==> config.mk <==
export PLATFORM = asap7
export DESIGN_NAME = fb_rect_writer
export DESIGN_NICKNAME = d
export VERILOG_FILES = /design/src/rtl/fb_rect_writer.sv
export SDC_FILE = /design/constraint.sdc
export NUM_CORES = 1
export LEC_CHECK = 0
export BUFFER_PORTS_ARGS = -buffer_cell BUFx4_ASAP7_75t_R
export CAP_MARGIN = 30
export CORE_MARGIN = 2
export CORE_UTILIZATION = 30
export CORNER = BC
export CTS_CLUSTER_SIZE = 28
export DETAILED_ROUTE_END_ITERATION = 10
export SETUP_SLACK_MARGIN = 15.0
export SLEW_MARGIN = 0
export SYNTH_ARGS = -nofsm -noshare
export SYNTH_HDL_FRONTEND = slang
export SYNTH_SLANG_ARGS = --single-unit
==> constraint.sdc <==
# times in ps, capacitances in fF
create_clock -name clk -period 870 [get_ports clk]
set_input_delay 174 -clock clk [delete_from_list [all_inputs] [get_ports clk]]
set_output_delay 174 -clock clk [all_outputs]
set_load 5 [all_outputs]
==> src/rtl/fb_rect_writer.sv <==
// Rectangle fill engine: streams one grayscale pixel write per cycle in raster order into a framebuffer RAM.
// Optional bounds clipping against H_RES/V_RES is compiled in with macro FB_CLIP_EN.
module fb_rect_writer #(
  parameter int H_RES  = 640,
  parameter int V_RES  = 480,
  parameter int ADDR_W = 19
) (
  input  logic              clk,
  input  logic              reset,
  input  logic              cmd_valid,
  output logic              cmd_ready,
  input  logic [9:0]        cmd_x,
  input  logic [9:0]        cmd_y,
  input  logic [9:0]        cmd_w,
  input  logic [9:0]        cmd_h,
  input  logic [7:0]        cmd_color,
  output logic [ADDR_W-1:0] mem_addr,
  output logic [7:0]        mem_wdata,
  output logic              mem_we,
  output logic              busy,
  output logic              done
);

  typedef enum logic [1:0] {IDLE, FILL, DONE} state_t;

  localparam logic [31:0]       PITCH_BITS = 32'(H_RES);
  localparam logic [ADDR_W-1:0] PITCH      = ADDR_W'(H_RES);

  state_t            state_q, state_d;
  logic              rst_q;
  logic [ADDR_W-1:0] x_q, row_base_q, addr_q;
  logic [9:0]        w_q, h_q, col_q, row_q;
  logic [7:0]        color_q;
  logic [9:0]        eff_w, eff_h;
  logic              accept, last_col, last_row;

  // y*H_RES as a sum of shifted copies of y; H_RES is constant so this folds into a few adders.
  function automatic logic [ADDR_W-1:0] row_base_of(input logic [9:0] y);
    logic [ADDR_W-1:0] acc;
    acc = '0;
    for (int i = 0; i < 32; i++) begin
      if (PITCH_BITS[i]) acc = acc + (ADDR_W'(y) << i);
    end
    return acc;
  endfunction

  always_comb begin
    eff_w = cmd_w;
    eff_h = cmd_h;
`ifdef FB_CLIP_EN
    if ({22'd0, cmd_x} >= 32'(H_RES))
      eff_w = 10'd0;
    else if ({22'd0, cmd_w} > 32'(H_RES) - {22'd0, cmd_x})
      eff_w = 10'(32'(H_RES) - {22'd0, cmd_x});
    if ({22'd0, cmd_y} >= 32'(V_RES))
      eff_h = 10'd0;
    else if ({22'd0, cmd_h} > 32'(V_RES) - {22'd0, cmd_y})
      eff_h = 10'(32'(V_RES) - {22'd0, cmd_y});
`endif
  end

  assign last_col = (col_q == w_q - 10'd1);
  assign last_row = (row_q == h_q - 10'd1);

  always_comb begin
    state_d   = state_q;
    cmd_ready = (state_q == IDLE) && !rst_q;
    mem_we    = (state_q == FILL);
    busy      = (state_q != IDLE);
    done      = (state_q == DONE);
    mem_addr  = addr_q;
    mem_wdata = color_q;
    accept    = cmd_valid && cmd_ready;
    case (state_q)
      IDLE: if (accept) state_d = (eff_w == 10'd0 || eff_h == 10'd0) ? DONE : FILL;
      FILL: if (last_col && last_row) state_d = DONE;
      DONE: state_d = IDLE;
      default: state_d = IDLE;
    endcase
  end

  // rst_q holds cmd_ready low for the cycle following a reset edge.
  always_ff @(posedge clk) begin
    if (reset) begin
      state_q <= IDLE;
      rst_q   <= 1'b1;
    end else begin
      state_q <= state_d;
      rst_q   <= 1'b0;
    end
  end

  always_ff @(posedge clk) begin
    if (reset) begin
      x_q        <= '0;
      row_base_q <= '0;
      addr_q     <= '0;
      w_q        <= '0;
      h_q        <= '0;
      col_q      <= '0;
      row_q      <= '0;
      color_q    <= '0;
    end else if (accept) begin
      x_q        <= ADDR_W'(cmd_x);
      w_q        <= eff_w;
      h_q        <= eff_h;
      color_q    <= cmd_color;
      col_q      <= '0;
      row_q      <= '0;
      row_base_q <= row_base_of(cmd_y);
      addr_q     <= row_base_of(cmd_y) + ADDR_W'(cmd_x);
    end else if (state_q == FILL) begin
      if (last_col) begin
        col_q      <= '0;
        row_q      <= row_q + 10'd1;
        row_base_q <= row_base_q + PITCH;
        addr_q     <= row_base_q + PITCH + x_q;
      end else begin
        col_q  <= col_q + 10'd1;
        addr_q <= addr_q + 1'b1;
      end
    end
  end

endmodule

Word-level counts from Yosys, hierarchy flattened
Cells that the tools add are included.
Storage, ports and cells
  memory bits (read-only): 0
  logic and storage cells: 52
  bits in latches: 0
  bits in registers: 99
  memories: 0
  memory bits (writable): 0
Cells by class
  reductions and logical operators: 15
  shift operators: 0
  muxes and demuxes: 12
  magnitude comparators: 0
  add/sub/neg operators: 9
  $mul: 0
  equal/unequal tests: 6
  bitwise gates (word level): 0
  div/mod/pow operators: 0
Operators by type and width (number)
  2-to-1 mux 19 bit: 6
  adder 19 x 10 -> 19 bit: 2
  adder 10 x 1 -> 10 bit (second input constant): 2
  equality test 10 bit: 2
  zero test 10 bit: 2
  subtractor 10 x 1 -> 10 bit (second input constant): 2
  adder 17 x 19 -> 19 bit: 1
  adder 19 x 1 -> 19 bit (second input constant): 1
  adder 19 x 10 -> 19 bit (second input constant): 1
  2-to-1 mux 10 bit: 1
  2-to-1 mux 2 bit: 3
  AND reduction 2 bit: 3
  nonzero test 2 bit: 3
  case mux 2 bit (2 select lines): 1
  logical AND 1 bit: 3
  equality test 2 x 1 -> 1 bit (second input constant): 1
  equality test 2 bit (second input constant): 1
  zero test 2 bit: 1
  != test 2 x 1 -> 1 bit (second input constant): 1
  != test 2 bit (second input constant): 1
  OR reduction 2 bit: 1
  zero test 1 bit: 1
  logical OR 1 bit: 1
  2-to-1 mux 1 bit: 1

Longest topological paths before layout
Gate-level depths: netlist of the first run.
  depth after elaboration: 5
  gate-level depth with buffers: 14
  depth with buffers taken out: 13

Worst setup path before layout of the first run
Ideal clock, no wire load.
  kind: input-to-reg
  start point: in cmd_y[2]
  end point: reg addr_q[18], in the netlist mem_addr[18]
  slack: 423.8 ps
  stages on the path: 14
  arrival time: 431.0 ps
  library setup time: 15.2 ps
  path through: BUFx2 AO31x2 OA211x2 OR4x1 INVx1 MAJx2 MAJx2 FAx1 AND2x2 XNOR2x2 AO21x1 NAND2x1 AO32x1 OA211x2
On the way
  cells in the longest elaborated chain, start to end: 3
RTL lines
  start: declaration: line 13  | input logic [9:0] cmd_y,
  adder 17 x 19 -> 19 bit: line 42  | if (PITCH_BITS[i]) acc = acc + (ADDR_W'(y) << i);
  adder 19 x 10 -> 19 bit: line 111  | addr_q <= row_base_of(cmd_y) + ADDR_W'(cmd_x);
  2-to-1 mux 19 bit: line 103  | end else if (accept) begin
  end signal: assignment: line 111
  end signal: assignment: line 117  | addr_q <= row_base_q + PITCH + x_q;
  end signal: assignment: line 120  | addr_q <= addr_q + 1'b1;
  end: declaration: line 31  | logic [ADDR_W-1:0] x_q, row_base_q, addr_q;
No other way between the ends.
A chain may end at the register's enable or synchronous reset.

Worst setup path in the final report of the first run
  start point: reg state_q[0]
  end point: out mem_we
On the way
  cells in the longest elaborated chain, start to end: 1
RTL lines
  start: declaration: line 29  | state_t state_q, state_d;
  start signal: assignment: line 88  | state_q <= state_d;
  equality test 2 x 1 -> 1 bit: line 68  | mem_we = (state_q == FILL);
  end: declaration: line 19  | output logic mem_we,
No other way between the ends.

==> results_dict.tcl, run 1 <==
set metrics [dict create \
    rsz0062_at_grt "no" \
    dr_total_vias 7083 \
    whs_path_depth 1 \
    syn-instance-count 772 \
    ys_async_sr_fraction 0 \
    fin_skew_ps 3.70 \
    maxSlewHeadroom 0.442 \
    grt_pass1_wl_um 3440 \
    setup_slack_ps 366 \
    overflow 0 \
    crit_start "state_q[0]$_SDFFE_PP0P_" \
    synth_area_leader_cell "DFFHQNx1" \
    drt-pass1-iter-count 3 \
    synth_cell_types 36 \
    pin_count 82 \
    wl_per_cell_um 2.35 \
    pre_cts_ws_ps 408 \
    r2r-end "mem_addr[18]$_SDFFE_PP0P_" \
    status "finished clean" \
    setup_viol 0 \
    switching_share 0.318 \
    coreArea_sq_um 313 \
    crit_required_ps 696 \
    drive_gt1_frac 0.430 \
    cp_data_arrival_time_ps 330 \
    synth_nets 827 \
    dp.final_hpwl_um 1670 \
    finalCritPeriodShare 0.579 \
    reg2reg_slack_ps 524 \
    antennaDiodeCount 0 \
    syn_to_final_growth_pct 11.7 \
    cap_violations 0 \
    ant_nets 0 \
    pwr-share-seq 0.397 \
    fp.dieH_um 21.9 \
    cts-root-buf "BUFx4" \
    place.gp.congestion 0.558 \
    ys_warn_count 1 \
    yosys-top-cells-area "DFFHQNx1 (28%), XNOR2x2 (8.8%), OA211x2 (6.7%)" \
    dieWidth_um 21.9 \
    cts_setup_buffers 0 \
    syn_area_per_cell_sq_um 0.125 \
    post-route-util 0.344 \
    grt_max_degree 56 \
    synth_most_common_cell "DFFHQNx1" \
    vdd_drop_max_mv 1.23 \
    port_buffers 81 \
    first_global_vias 6457 \
    start_util 0.308 \
    clock_latency_ps 52 \
    reg2reg_from "w_q[2]$_SDFFE_PP0P_" \
    hp-class "flip-flop to flip-flop" \
    whs_endpoint "x_q[0]$_SDFFE_PP0P_" \
    viasPerCell 7.43 \
    grt_usage 0.0552 \
    wl_um 2240 \
    dieArea_sq_um 481 \
    fmax_mhz 1980 \
    hold_buffers 0 \
    synthFlopType "DFFHQNx1" \
    cp_max_fo 25 \
    drc 0 \
    nets 873 \
    holdCritStartpoint "x_q[0]$_SDFFE_PP0P_" \
    clock_sinks 92 \
    cts_buffers 9 \
    cts_tree "done" \
    power_frac_clock 0.278 \
    synth-seq-area-share 0.278 \
    p_leak_nw 70.5 \
    netlist_top_cells_count "DFFHQNx1 (92), INVx1 (73), AND3x1 (55), OA211x2 (55), XNOR2x2 (53)" \
    syn_area_sq_um 96.4 \
    clk_pin_slew_worst_paths_ps 23 \
    p_comb_frac 0.325 \
    period_needed_ps 504 \
    tightest_slew_ps 178 \
    ff2ff_path_depth 7 \
    hold_viol 0 \
    finalSetupTns_ps 0 \
    h-tree-depth 3 \
    p_int_mw 0.318 \
    ys_seq_elements 92 \
    cts_buffer_depth 2 \
    worst_setup_path_start_kind "flip-flop" \
    power.switching_mw 0.148 \
    critPathKind "flip-flop to output port" \
    cts_resized 0 \
    drt_iter0_markers 154 \
    yosys.area.top_type_share 0.278 \
    end_kind "output port" \
    powerDensity_mw_per_mm2 4330 \
    maxSlewViolCount 0 \
    rows 65 \
]
==> power by group through the flow <==
stage	clock network, mW	logic, mW	registers [mW]
finish	0.130	0.151	0.185
CTS	0.131	0.152	0.185
detailed placement	0	0.152	0.191
global placement	0	0.150	0.192
global route	0.135	0.158	0.186
floorplan	0	0.124	0.189
==> cells in the final DEF, fill, tap and decap left out, drive strengths merged, types with 18 or more instances in the layout <==
cell type,instances
AND3,55
INV,76
OR2,29
AO21,34
OR3,37
BUF,96
OAI21,21
NAND2,52
OA211,55
OA21,42
AND2,36
OR4,23
AOI21,18
XNOR2,53
DFFHQN,92
==> final cells by class <==
class	instances	area, sq um
Inverter	73	3.19
Tap cell	130	3.79
Sequential cell	92	26.8
Fill cell	1475	205
Multi-Input combinational cell	558	62.6
Clock inverter	4	0.583
Timing Repair Buffer	84	8.65
Clock buffer	12	2.03
==> per-stage QoR <==
| step | cells | hold WS, ps | power (mW) | area [sq um] |
|---|---|---|---|---|
| after floorplan | 772 | 34.3 | 0.313 | 96.4 |
| after global placement | 936 | 35.2 | 0.342 | 105 |
| after detailed placement | 937 | 35.4 | 0.343 | 105 |
| after CTS | 953 | 35.8 | 0.468 | 108 |
| after global routing | 953 | 37.7 | 0.478 | 108 |
| final | 953 | 36.0 | 0.466 | 108 |
==> routing by layer <==
metal  global-route usage  wire length (um)  up-vias
M1                      -                 -     2805
M2                  0.125               897     3860
M3                  0.109              1070      335
M4                 0.0170               182       83
M5                 0.0160                90        0
M6                      0                 0        0
M7                      0                 0        -
==> sequential cells by signal, indices dropped and copies added (netlist names) <==
signal	flops
col_q	10
row_q	10
mem_wdata	8
w_q	10
state_q	2
row_base_q	12
mem_addr	19
rst_q	1
h_q	10
x_q	10
==> kinds of logic after synthesis <==
group           Yosys count  share of synthesized area
flops                    92                      0.278
fa+ha+maj                10                     0.0166
simple gates            267                      0.252
buf+inv                 122                     0.0728
xor+xnor                 69                      0.115
compound gates          212                      0.265
==> worst max path at each step <==
stage / end / slack (ps) / cells after the start
after CTS: mem_we / 363 / 4
after floorplan: mem_addr[18]$_SDFFE_PP0P_ / 424 / 14
after global placement: mem_addr[18]$_SDFFE_PP0P_ / 408 / 14
after detailed placement: mem_addr[18]$_SDFFE_PP0P_ / 408 / 14
final: mem_we / 366 / 4
after global routing: mem_we / 350 / 4
==> critical path: stages, from the launching register on <==
cell and delay [ps]:
DFFHQNx1 53, INVx1 11, NAND2x1 71, INVx1 86, BUFx4 50
Power figures use the tool's default switching activity.
==> run 2, diff against run 1 <==
==> constraint.sdc (replaced) <==
# times in ps, capacitances in fF
create_clock -name clk -period 410 [get_ports clk]
set_input_delay 82 -clock clk [delete_from_list [all_inputs] [get_ports clk]]
set_output_delay 82 -clock clk [all_outputs]
set_load 5 [all_outputs]
==> run 2 against run 1 <==
  * Worst hold slack worse by 0.65 ps
  * Die area unchanged
  * First-iteration DRC count grew 34%
  * Power increased by 95%
  * Cell count grew 0.52%
  * Critical path depth increased by 3
  * Design area shrank 0.58%
  * Global-route usage about the same
==> results_dict.tcl, run 2 (synthesized netlist as in run 1, its figures left out) <==
set metrics [dict create \
    cp_max_fo 12 \
    first_global_vias 6487 \
    mostFrequentLayoutCell "DFFHQNx1" \
    nets 878 \
    setup_viol 0 \
    hp-class "flip-flop to flip-flop" \
    pre_cts_ws_ps 38.4 \
    coreArea_sq_um 313 \
    cts-root-buf "BUFx4" \
    h-tree-depth 3 \
    worst_setup_path_start_kind "flip-flop" \
    clock_latency_ps 50 \
    hold_viol 0 \
    dieArea_sq_um 481 \
    critPathKind "flip-flop to flip-flop" \
    maxSlewHeadroom 0.538 \
    path_buf_inv 0 \
    use_m4 0.0135 \
    top_usage_layer "M2" \
    p_leak_nw 70.0 \
    fmax_mhz 3120 \
    grt_max_degree 56 \
    status "finished clean" \
    crit_family "simple AND/OR/NAND/NOR gates" \
    final_cell_area_sq_um 107 \
    cts_buffer_depth 2 \
    finalCritPeriodShare 0.781 \
    start_util 0.308 \
    m2_usage 0.127 \
    grt_pass1_wl_um 3450 \
    p_total_mw 0.908 \
    tightest_slew_ps 148 \
    place_area_sq_um 106 \
    clock_sinks 92 \
    fin_skew_ps 3.53 \
    cts_resized 0 \
    ant_nets 0 \
    largest_register_ffs 19 \
    drc 0 \
    rows 65 \
    wl_um 2240 \
    crit_required_ps 450 \
    antennaDiodeCount 0 \
    fp.dieH_um 21.9 \
    dp.final_hpwl_um 1680 \
    syn_to_final_growth_pct 11.1 \
    cts_tree "done" \
    cp_cell_sequence "AND4x1, AOI21x1, OR4x1, AO221x1, OR4x1, OR5x1, AOI21x1" \
    setup_slack_ps 89.9 \
    cts_buffers 9 \
    dieWidth_um 21.9 \
    cap_violations 0 \
    drive_gt1_frac 0.434 \
    hold_buffers 0 \
    cts_setup_buffers 0 \
    drt_iter0_markers 206 \
    fillers 1507 \
    critical-path-slowest-cell "OR4x1" \
    post-route-util 0.342 \
    place.gp.congestion 0.547 \
    end_kind "flip-flop" \
    port_buffers 81 \
    powerDensity_mw_per_mm2 8480 \
    slowest_delay_ps 58 \
    pin_count 82 \
    cp_data_arrival_time_ps 360 \
    vdd_drop_max_mv 1.92 \
    drt-pass1-iter-count 4 \
    wl_per_cell_um 2.33 \
    maxSlewViolCount 0 \
    rsz0062_at_grt "no" \
    viasPerCell 7.49 \
    m3_usage 0.109 \
    mostFrequentLayoutCells "DFFHQNx1 (92), BUFx4 (90), INVx1 (73)" \
    grt_usage 0.0553 \
    finalSetupTns_ps 0 \
    overflow 0 \
    period_needed_ps 320 \
    dr_total_vias 7174 \
    clk_pin_slew_worst_paths_ps 21 \
]
-- run 2: cell types whose count changed in the layout (fill, tap and decap cells not counted), sizes merged --
cell	before	now
BUF	96	102
CKINVDC	1	0
-- run 2: final timing paths --
check                      start               endpoint  slack, ps  cells after the start
max reg2reg  w_q[2]$_SDFFE_PP0P_  row_q[5]$_SDFFE_PP0P_         90                      7
max          w_q[2]$_SDFFE_PP0P_  row_q[5]$_SDFFE_PP0P_         90                      7
min reg2reg  x_q[0]$_SDFFE_PP0P_    x_q[0]$_SDFFE_PP0P_         35                      1
min          x_q[0]$_SDFFE_PP0P_    x_q[0]$_SDFFE_PP0P_         35                      1
-- run 2: layer usage --
metal / part of all wire / routed length [um]
M7: 0 / 0
M3: 0.48 / 1070
M2: 0.40 / 903
M6: 0 / 0
M4: 0.075 / 167
M5: 0.042 / 94
-- run 2: report_power, final --
part / switching, mW / internal (mW)
Sequential: 0.0270 / 0.366
Clock: 0.122 / 0.0704
Combinational: 0.154 / 0.168
-- run 2: layout make-up --
type | count | area (sq um) | area share
repair buffers | 89 | 9.14 | 0.0854
clock buffers | 13 | 1.21 | 0.0113
flip-flops and latches | 92 | 26.8 | 0.251
inverters | 73 | 3.19 | 0.0298
multi-input cells | 558 | 62.6 | 0.585
clock inverters | 3 | 0.277 | 0.00259
well taps | 130 | 3.79 | 0.0354
-- run 2: stage by stage --
step,cells,hold slack [ps]
global placement,941,35.2
global route,958,37.2
floorplan,772,34.3
finish,958,35.4
detailed placement,942,35.5
CTS,958,35.7
==> run 3, diff against run 2 <==
==> constraint.sdc (replaced) <==
# times in ps, capacitances in fF
create_clock -name clk -period 330 [get_ports clk]
set_input_delay 66 -clock clk [delete_from_list [all_inputs] [get_ports clk]]
set_output_delay 66 -clock clk [all_outputs]
set_load 5 [all_outputs]
==> run 3 against run 2 <==
  * Global-route usage increased by 0.12 points
  * Critical path depth decreased by 3
  * Power increased by 37%
  * Clock skew increased by 1.6 ps
  * Flip-flop and latch count unchanged
  * Worst setup slack got worse by 52 ps
  * Clock power increased by 80%
  * Largest power group unchanged
  * Die area unchanged
  * Cell count increased by 2.3%
==> results_dict.tcl, run 3 (synthesized netlist as in run 1, its figures left out) <==
set metrics [dict create \
    status "finished clean" \
    hold_buffers 0 \
    cts_buffer_depth 2 \
    critPathKind "flip-flop to output port" \
    ant_nets 0 \
    fp.dieH_um 21.9 \
    p_leak_nw 73.1 \
    clk_pin_slew_worst_paths_ps 24 \
    post-route-util 0.354 \
    clock_sinks 92 \
    port_buffers 81 \
    first_global_vias 6516 \
    hp-class "input pin to flip-flop" \
    final_cell_area_sq_um 111 \
    powerDensity_mw_per_mm2 11300 \
    wl_um 2270 \
    maxSlewViolCount 0 \
    cp_data_arrival_time_ps 226 \
    dr_total_vias 7287 \
    ff2ff_path_depth 8 \
    drt_iter0_markers 229 \
    largest_register_ffs 19 \
    holdCritStartpoint "reset" \
    crit_cells 4 \
    crit_end "mem_we" \
    cts-root-buf "BUFx4" \
    tightest_slew_ps 100 \
    rows 65 \
    grt_usage 0.0564 \
    p_total_mw 1.25 \
    slowest_delay_ps 53 \
    syn_to_final_growth_pct 14.7 \
    grt_pass1_wl_um 3490 \
    worst_setup_path_start_kind "flip-flop" \
    fin_skew_ps 5.09 \
    vdd_drop_max_mv 2.79 \
    cts_setup_buffers 0 \
    cp_cell_sequence "INVx1, NAND2x1, INVx1, BUFx4" \
    mostFrequentLayoutCell "DFFHQNx1" \
    r2r-end "row_q[8]$_SDFFE_PP0P_" \
    path_common_cell "INVx1" \
    viasPerCell 7.44 \
    place.gp.congestion 0.551 \
    drc 0 \
    wl_per_cell_um 2.32 \
    coreArea_sq_um 313 \
    crit_required_ps 264 \
    hold_viol 0 \
    end_kind "output port" \
    setup_viol 0 \
    fmax_mhz 3420 \
    nets 900 \
    drt-pass1-iter-count 4 \
    wl_m3_um 1080 \
    cts_tree "done" \
    cp_max_fo 9 \
    cts_buffers 9 \
    rsz0062_at_grt "no" \
    cts_resized 0 \
    maxSlewHeadroom 0.687 \
    clock_latency_ps 52 \
    pin_count 82 \
    start_util 0.308 \
    cap_violations 0 \
    place_area_sq_um 108 \
    critical-path-slowest-cell "DFFHQNx1" \
    crit_start "state_q[0]$_SDFFE_PP0P_" \
    antennaDiodeCount 0 \
    grt_max_degree 56 \
    reg2reg_from "w_q[0]$_SDFFE_PP0P_" \
    reg2reg_slack_ps 40 \
    h-tree-depth 3 \
    period_needed_ps 292 \
    path_buf_inv 3 \
    finalCritPeriodShare 0.885 \
    wl_m4_um 173 \
    dp.final_hpwl_um 1730 \
    mostFrequentLayoutCells "DFFHQNx1 (92), BUFx4 (90), INVx1 (73)" \
    drt-m2-wl_um 924 \
    crit_family "buffers and inverters" \
    dieArea_sq_um 481 \
    dieWidth_um 21.9 \
    overflow 0 \
    drive_gt1_frac 0.448 \
]
run 3: cell types whose count changed in the layout (fill, tap and decap cells not counted), sizes merged:
cell and change:
BUF +20, CKINVDC +3, INV -1
run 3: area by class of cell:
class	instances	area, sq um
fill	1479	202
multi-input combinational	558	62.6
clock buffer	11	1.79
timing repair buffer	111	11.1
inverter	73	3.19
clock inverter	5	1.25
tap	130	3.79
sequential	92	26.8
run 3: worst min path at each step:
stage                           to  slack, ps  cells after the start
3_5_place_dp   x_q[0]$_SDFFE_PP0P_         35                      1
4_1_cts              rst_q$_DFF_P_         28                      1
2_1_floorplan  x_q[0]$_SDFFE_PP0P_         34                      1
6_report             rst_q$_DFF_P_         30                      1
3_3_place_gp   x_q[0]$_SDFFE_PP0P_         35                      1
5_1_grt              rst_q$_DFF_P_         26                      1
run 3: routing by layer:
layer | global-route usage | part of all wire | up-vias
M1 | - | - | 2859
M6 | 0 | 0 | 0
M3 | 0.111 | 0.48 | 348
M5 | 0.0176 | 0.040 | 0
M2 | 0.130 | 0.41 | 4000
M4 | 0.0153 | 0.076 | 80
M7 | 0 | 0 | -
run 3: stage by stage:
| stage | cells | setup WS, ps | hold WS (ps) | TNS [ps] |
|---|---|---|---|---|
| floorplan | 772 | 4.79 | 34.3 | 0 |
| global placement | 964 | -7.65 | 35.2 | -7.65 |
| detailed placement | 964 | -8.31 | 35.5 | -8.31 |
| CTS | 980 | 35.1 | 27.5 | 0 |
| global route | 980 | 24.6 | 26.2 | 0 |
| finish | 980 | 37.9 | 29.7 | 0 |
run 3: power by group:
group | total (mW) | internal, mW | switching (mW)
registers | 0.487 | 0.455 | 0.0318
logic | 0.412 | 0.216 | 0.196
clock network | 0.347 | 0.163 | 0.184
total | 1.25 | 0.834 | 0.411
run 3: worst register-to-register path: cells and delay by family, from the launching register on:
kind | cells | stage delay, ps
XOR/XNOR | 1 | 25
AND/OR/NAND/NOR | 4 | 142
AO/OA/AOI/OAI | 2 | 43
buffers and inverters | 1 | 21
flip-flops | 1 | 51
